## config.mk

```make
export PLATFORM = ihp-sg13g2
export DESIGN_NAME = mem_request_queue
export DESIGN_NICKNAME = d
export VERILOG_FILES = /design/src/rtl/mem_request_queue.sv
export SDC_FILE = /design/constraint.sdc
export NUM_CORES = 1
export LEC_CHECK = 0
export ABC_AREA = 1
export BUFFER_PORTS_ARGS = -buffer_cell sg13g2_buf_4
export CAP_MARGIN = 20
export CELL_PAD_IN_SITES_DETAIL_PLACEMENT = 0
export CELL_PAD_IN_SITES_GLOBAL_PLACEMENT = 1
export CORE_MARGIN = 24
export CORE_UTILIZATION = 28
export DETAILED_ROUTE_END_ITERATION = 10
export HOLD_SLACK_MARGIN = 0.15
export PLACE_DENSITY_LB_ADDON = 0.08
export SYNTH_ARGS = -nofsm -noshare
export SYNTH_HDL_FRONTEND = slang
export SYNTH_SLANG_ARGS = --single-unit
```

## constraint.sdc

```tcl
create_clock -name clk -period 2.05 [get_ports clk]
set_input_delay 0 -clock clk [delete_from_list [all_inputs] [get_ports clk]]
set_output_delay 0 -clock clk [all_outputs]
set_load 0.02 [all_outputs]
```

## src/rtl/mem_request_queue.sv

```systemverilog
// mem_request_queue
//   In-order request FIFO that sits between the trace parser and the DRAM
//   command scheduler. Non-NOP requests strobed by the parser are buffered.
//   The oldest one is presented on a valid/ready handshake together with the
//   number of cycles it has been waiting. Requests that arrive while the queue
//   is full are dropped and counted.
// Ports
//   clk, rst_n                clock / async active-low reset
//   in_valid/in_op/in_addr    request from parser; in_ready = !full
//   out_valid/out_op/out_addr head entry to scheduler; out_ready pops it
//   out_age                   cycles since the head became visible
//   count/full/empty          occupancy
//   drop_cnt/overflow         saturating drop counter, sticky drop flag
//   q_state                   debug FSM state (EMPTY/ACTIVE/FULL)

package mem_req_pkg;
  typedef enum logic [1:0] {
    OP_NOP    = 2'd0,
    OP_READ   = 2'd1,
    OP_WRITE  = 2'd2,
    OP_IFETCH = 2'd3
  } parsed_op_t;
endpackage

module mem_request_queue
  import mem_req_pkg::*;
#(
  parameter int DEPTH  = 16,
  parameter int ADDR_W = 33,
  parameter int AGE_W  = 16,
  parameter int CNT_W  = 8
) (
  input  logic                     clk,
  input  logic                     rst_n,
  input  logic                     in_valid,
  input  parsed_op_t               in_op,
  input  logic [ADDR_W-1:0]        in_addr,
  output logic                     in_ready,
  output logic                     out_valid,
  output parsed_op_t               out_op,
  output logic [ADDR_W-1:0]        out_addr,
  output logic [AGE_W-1:0]         out_age,
  input  logic                     out_ready,
  output logic [$clog2(DEPTH):0]   count,
  output logic                     full,
  output logic                     empty,
  output logic [CNT_W-1:0]         drop_cnt,
  output logic                     overflow,
  output logic [1:0]               q_state
);

  localparam int PW = $clog2(DEPTH);
  localparam int CW = PW + 1;

  typedef struct packed {
    parsed_op_t        op;
    logic [ADDR_W-1:0] addr;
    logic [AGE_W-1:0]  stamp;
  } entry_t;

  typedef enum logic [1:0] {
    Q_EMPTY  = 2'd0,
    Q_ACTIVE = 2'd1,
    Q_FULL   = 2'd2
  } q_state_t;

  entry_t           mem [DEPTH];
  entry_t           head;
  logic [PW-1:0]    wr_ptr, rd_ptr;
  logic [AGE_W-1:0] stamp;
  q_state_t         state_q, state_d;
  logic             req, enq, deq, drop;

  // Handshake decode. Full/empty come from count so pointer wrap is harmless.
  assign req       = in_valid && (in_op != OP_NOP);
  assign full      = (count == CW'(DEPTH));
  assign empty     = (count == '0);
  assign in_ready  = !full;
  assign enq       = req && in_ready;
  assign drop      = req && !in_ready;
  assign out_valid = !empty;
  assign deq       = out_valid && out_ready;

  // Head presentation; forced to idle values when nothing is queued so the
  // uninitialised storage never leaks out.
  assign head     = mem[rd_ptr];
  assign out_op   = empty ? OP_NOP : head.op;
  assign out_addr = empty ? '0 : head.addr;
  assign out_age  = empty ? '0 : AGE_W'(stamp - head.stamp);
  assign q_state  = state_q;

  // Storage is deliberately not reset. The stamp written is the value the
  // counter will hold on the first cycle the entry is visible, so a freshly
  // enqueued head reports age 0.
  always_ff @(posedge clk) begin
    if (enq) mem[wr_ptr] <= '{op: in_op, addr: in_addr, stamp: stamp + AGE_W'(1)};
  end

  always_ff @(posedge clk or negedge rst_n) begin
    if (!rst_n) begin
      wr_ptr   <= '0;
      rd_ptr   <= '0;
      count    <= '0;
      stamp    <= '0;
      drop_cnt <= '0;
      overflow <= 1'b0;
      state_q  <= Q_EMPTY;
    end else begin
      stamp   <= stamp + AGE_W'(1);
      state_q <= state_d;
      count   <= count + CW'(enq) - CW'(deq);
      if (enq) wr_ptr <= wr_ptr + PW'(1);
      if (deq) rd_ptr <= rd_ptr + PW'(1);
      if (drop) begin
        overflow <= 1'b1;
        if (drop_cnt != '1) drop_cnt <= drop_cnt + CNT_W'(1);
      end
    end
  end

  // Debug FSM: tracks the occupancy class of the next count.
  always_comb begin
    state_d = state_q;
    case (state_q)
      Q_EMPTY:  if (enq) state_d = Q_ACTIVE;
      Q_ACTIVE: begin
        if (deq && !enq && count == CW'(1))             state_d = Q_EMPTY;
        else if (enq && !deq && count == CW'(DEPTH - 1)) state_d = Q_FULL;
      end
      Q_FULL:   if (deq) state_d = Q_ACTIVE;
      default:  state_d = Q_EMPTY;
    endcase
  end

endmodule

```

# After elaboration in Yosys (flattened, before gate mapping)
# Memory sizes are Yosys's and may differ from the RTL's.
# Cells that the tools add are included.
dict set report op_classes {
  n_addsub 7
  n_eq_ne 9
  n_mux 10
  n_reduce_logical 17
}
# cell count
set op_table {}
lappend op_table {{33-bit two-way mux} 1}
lappend op_table {{16-bit by 1-bit adder with 16-bit output, second input constant} 1}
lappend op_table {{16-bit two-way mux} 1}
lappend op_table {{16-bit subtractor} 1}
lappend op_table {{2-bit two-way mux} 5}
lappend op_table {{4-bit by 1-bit adder with 4-bit output, second input constant} 2}
lappend op_table {{8-bit by 1-bit adder with 8-bit output, second input constant} 1}
lappend op_table {{1-bit logical AND} 8}
lappend op_table {{8-bit != test, second input constant} 1}
lappend op_table {{2-bit case mux with 3 select lines} 1}
lappend op_table {{5-bit by 1-bit adder with 5-bit output} 1}
lappend op_table {{5-bit by 1-bit equality test with 1-bit output, second input constant} 1}
lappend op_table {{5-bit by 4-bit equality test with 1-bit output, second input constant} 1}
lappend op_table {{5-bit equality test, second input constant} 1}
lappend op_table {{5-bit zero test} 1}
lappend op_table {{5-bit by 1-bit subtractor with 5-bit output} 1}
lappend op_table {{1-bit zero test} 4}
lappend op_table {{2-bit != test, second input constant} 2}
lappend op_table {{3-bit != test, second input constant} 1}
lappend op_table {{3-bit AND reduction} 1}
lappend op_table {{2-bit by 1-bit equality test with 1-bit output, second input constant} 1}
lappend op_table {{2-bit equality test, second input constant} 1}
lappend op_table {{2-bit zero test} 1}
lappend op_table {{1-bit two-way mux} 2}
lappend op_table {{2 further kinds} 2}
dict set report word_totals {
  reg_bits 40
  ram_bits 816
  inputBits 39
  out_inout_bits 71
  wordCells 51
  n_memories 1
}
# memory words word_bits read_ports rd_clocked_by_memory_dff wr line
set memory_table {}
lappend memory_table {mem 16 51 1 0 1 67} ;# entry_t mem [DEPTH];

# Longest topological paths before layout
dict set report logic_depth {
  depth_word 9
  ltp_mapped 27
  depth_no_buf 25
}

# Worst setup path before layout
# OpenSTA, ideal clock, no wires.
dict set report synth_timing {
  kind {register to register}
  from {reg count[2]}
  to {reg state_q[0] (netlist: q_state[0])}
  setup_ps 116
  arrival_ps 1951
  required_ps 1934
  setup_slack_ps -17
  stages_incl_launch_ff 21
  n_path_buf 2
  synth_period_minus_slack_ps 2067
  path_cell_list {dfrbpq_1 buf_1 nor2_1 nand2_1 inv_1 nand2_1 nor2_1 inv_1 nand2_1 buf_4 inv_4 nor2_2 xnor2_1 nand2_1 o21ai_1 nor2_1 a21oi_1 and2_1 a21oi_1 xor2_1 inv_1}
}
dict set report synth_via {
  elab_chain_len 8
  elab_cells_between_ends 20
  classes_between {6 x eq/ne; 2 x mux; 12 x reduce/logical}
}
# item line
set synth_lines {}
lappend synth_lines {{from (decl)} 44} ;# output logic [$clog2(DEPTH):0] count,
lappend synth_lines {{from (signal assigned)} 111} ;# count <= count + CW'(enq) - CW'(deq);
lappend synth_lines {{5-bit equality test *} 76} ;# assign full = (count == CW'(DEPTH));
lappend synth_lines {{net full} 45} ;# output logic full,
lappend synth_lines {{1-bit zero test *} 78} ;# assign in_ready = !full;
lappend synth_lines {{net in_ready} 38} ;# output logic in_ready,
lappend synth_lines {{1-bit logical AND *} 79} ;# assign enq = req && in_ready;
lappend synth_lines {{1-bit zero test} 127} ;# if (deq && !enq && count == CW'(1)) state_d = Q_EMPTY;
lappend synth_lines {{1-bit logical AND (2 in a row)} 127}
lappend synth_lines {{3-bit != test (no line) or 2-bit two-way mux (tied branches)} -}
lappend synth_lines {{3-bit AND reduction (no line) or 2-bit case mux with 3 select lines (tied branches)} -}
lappend synth_lines {{to (signal assigned)} 110} ;# state_q <= state_d;
lappend synth_lines {{to (decl)} 71} ;# q_state_t state_q, state_d;
# The timed path passes the listed nets; every way through them passes the cells marked *.
# A chain may end at the register's enable or synchronous reset.

# Worst setup path in the final report
dict set report layout_timing {
  from {reg rd_ptr[0]}
  to {out out_age[14]}
}
dict set report layout_via {
  elab_chain_len 3
}
# item line
set layout_lines {}
lappend layout_lines {{from (decl)} 69} ;# logic [PW-1:0] wr_ptr, rd_ptr;
lappend layout_lines {{from (signal assigned)} 113} ;# if (deq) rd_ptr <= rd_ptr + PW'(1);
lappend layout_lines {{memory 16 x 51 bit} -}
lappend layout_lines {{16-bit subtractor} 89} ;# assign out_age = empty ? '0 : AGE_W'(stamp - head.stamp);
lappend layout_lines {{16-bit two-way mux} 89}
lappend layout_lines {{to (decl)} 42} ;# output logic [AGE_W-1:0] out_age,
# No other way between the ends.

==> metrics.cfg <==
[worst_setup_path]
reg2reg_slack_ns = 0.10
endpoint_kind = primary output
cp_max_fo = 8
critical_path_class = register to primary output
cp.required_ns = 2.05
r2r-start = stamp[0]
r2r_cells = 23
worstReg2RegEnd = mem[10][14]
worstPathArrival_ns = 2.73
cp-start-kind = register

[logic_synthesis]
syn_avg_cell_area_um2 = 16.4
synthTopCellsByArea = dfrbpq_1, nand2_1, o21ai_1, nand3_1, a21oi_1
yosysTopAreaCellShare = 0.572
yosysSeqAreaShare = 0.572
synth_cell_types = 35
syn-cell-area_mm2 = 0.0734
synth_ff_type = dfrbpq_1
synth.ff_latch_count = 856
synth_largest_area_cell = dfrbpq_1
syn_inst = 4471
synth_warnings = 1

[placement]
place.gp.congestion = 0.454
place_area_mm2 = 0.0861
hpwl_um = 144000
placed_cells = 5802
numPortBuffers = 109

[sta]
maxSlewHeadroom = 0.794
setup_ws_ns = -0.679
period_share = 1.33
worst_pin_slew_ns = 0.516
rsz0062_at_grt = true
max_freq_mhz = 366
setup_viol = 12
hold_viol = 0
clock_skew_ns = 0.0129
holdWs_ns = 0.228
fin_crit_ns = 2.73
maxSlewViolCount = 0
drv_fanout = 1

[clock_network]
clk_pin_slew_ns = 0.03
clock_sinks = 856
clock_path_buffers = 3
h-tree-depth = 4
root_buffer = buf_16
numCtsBuffers = 124
clk_latency_ns = 0.38
cts_tree = done

[cells_and_area]
drive_above_1_share = 0.137
layout.cells.non_filler = 6043
final_util = 0.375
antennaDiodeCount = 0
num-nets-final = 6079
syn_to_final_growth_pct = 32.4
finish.instance_area_mm2 = 0.0971

[routing]
routedWlPerCell_um = 31.4
drc_errors = 0
ant_nets = 0
viasPerCell = 5.54
vias = 33497
drtIter0Drc = 1102
dr.pass1.iters = 4
finalWirelength_um = 190000

[outcome]
violations = fanout limit, setup timing
outcome = finished with violations

[run]
max-cap-violations = 0

[floorplan]
tap-cell-count = 0
rows = 134
coreArea_mm2 = 0.259
start_util = 0.283
die_h_um = 560
dieArea_mm2 = 0.313
boundaryPins = 110
fp.dieW_um = 560

[power]
irDropWorstVdd_v = 0.0151
p_per_area_mw_per_mm2 = 778
p_leak_nw = 10700

[global_routing]
antenna_found_initial = 2
overflow = 0
grt_pass1_wl_um = 275000
grt_pass1_vias = 35238
grt_max_degree = 17
grt_util_all_layers = 0.0772

[hold_path]
whs_path_depth = 4
holdPathEnd = mem[9][22]
hold_start = in_addr[6]
hold_path.class = input port to register

## final cells by class
class,count,area (um2)
Fill cell,16489,162000
Sequential cell,856,41900
Multi-Input combinational cell,3053,27600
Timing Repair Buffer,1023,14800
Tie cell,816,5920
Clock buffer,129,5850
Inverter,166,938
## report_power, final
part / total, W / internal (W) / switching (W)
Clock: 0.0144 / 0.00913 / 0.00522
Combinational: 0.0265 / 0.0133 / 0.0132
Sequential: 0.0347 / 0.0324 / 0.00235
## flip-flops by register name, summed over array words and instances (netlist names)
name      count
mem         816
stamp        16
drop_cnt      8
count         5
rd_ptr        4
wr_ptr        4
q_state       2
overflow      1
## cell usage after synthesis (18+ instances only)
| cell | instances |
|---|---|
| nand2_1 | 741 |
| nand2b_1 | 330 |
| buf_4 | 18 |
| buf_2 | 26 |
| a221oi_1 | 27 |
| a22oi_1 | 76 |
| inv_1 | 159 |
| nor2b_1 | 20 |
| buf_1 | 342 |
| dfrbpq_1 | 856 |
| mux2_1 | 89 |
| o21ai_1 | 577 |
| nor2_1 | 266 |
| nand3_1 | 439 |
| a21oi_1 | 405 |
| nand2_2 | 23 |
| xnor2_1 | 22 |
## layer usage
layer   vias up  share of wire  routed length, um  GRT usage
Metal3      160           0.46              88100      0.134
Metal4        2         0.0053               1000          0
Metal2    15326           0.53             101000      0.179
Metal5        -      0.0000053                  1          0
Metal1    18009              -                  -          -
## cell usage in the layout (no fill, tap or decap), types with 42 or more instances in the layout
| cell | synthesis | final |
|---|---|---|
| a22oi_1 | 76 | 76 |
| nand3_1 | 439 | 439 |
| nand2_1 | 741 | 709 |
| buf_2 | 26 | 134 |
| nand2_2 | 23 | 55 |
| a21oi_1 | 405 | 365 |
| mux2_1 | 89 | 89 |
| inv_1 | 159 | 157 |
| a21oi_2 | 2 | 42 |
| buf_8 | 7 | 195 |
| dfrbpq_1 | 856 | 853 |
| dlygate4sd3_1 | 0 | 60 |
| buf_4 | 18 | 180 |
| nor2_1 | 266 | 258 |
| buf_16 | 2 | 185 |
| nand2b_1 | 330 | 330 |
| o21ai_1 | 577 | 577 |
| buf_1 | 342 | 398 |
| tiehi | 1 | 816 |
## timing repair
item | 4_1_cts | 5_1_grt
endpoints found under the setup margin | 79 | 129
endpoints found under the hold margin | 469 | 0
hold buffers | 60 | 0
setup buffers | 21 | 42
gates resized for setup | 416 | 182
pin swaps | 38 | 105
## per-stage QoR
step                      power (W)  setup WS (ns)  TNS (ns)
final                        0.0756         -0.679     -4.90
after global routing         0.0800          -1.06    -19.30
after CTS                    0.0741         -0.769     -6.05
after detailed placement     0.0568         -0.432     -8.66
after global placement       0.0567         -0.432     -8.52
after floorplan              0.0470         0.0860         0
## worst max-delay path, stage by stage, from the launching register on
cell and delay (ns):
dfrbpq_2 0.19, buf_8 0.09, buf_1 0.08, buf_8 0.09, buf_2 0.08, o21ai_1 0.10, nand3_1 0.10, o21ai_1 0.15
a21oi_2 0.15, buf_2 0.11, nand2_2 0.03, nand2_1 0.07, inv_1 0.05, nand2_2 0.06, nand3_1 0.05, nand3_1 0.14
nand2_2 0.07, nand3_1 0.11, nand2_2 0.07, nand3_1 0.14, nand2_2 0.06, nand2_2 0.05, nand2_2 0.05, nand2_2 0.05
nand2b_2 0.03, nor2b_2 0.11, buf_8 0.08
## worst max-delay path by stage
stage                   start  cells past startpoint  slack (ns)          end
floorplan            count[2]                     20        0.09   q_state[0]
global placement    rd_ptr[0]                     21       -0.43  out_age[14]
detailed placement  rd_ptr[1]                     28       -0.43  out_age[14]
CTS                 rd_ptr[0]                     28       -0.77  out_age[14]
global route        rd_ptr[0]                     26       -1.06  out_age[14]
finish              rd_ptr[0]                     26       -0.68  out_age[14]
## cells by family (layout without fill, tap and decap cells)
logic type	Yosys count	after routing	synth area share
AO/OA/AOI/OAI	1093	1093	0.139
XOR/XNOR	28	28	0.00554
buffers and inverters	561	1318	0.0568
flip-flops	856	856	0.572
multiplexers	89	89	0.0220
other	1	816	0.0000989
AND/OR/NAND/NOR	1843	1843	0.204
(Power assumes the default switching activity.)
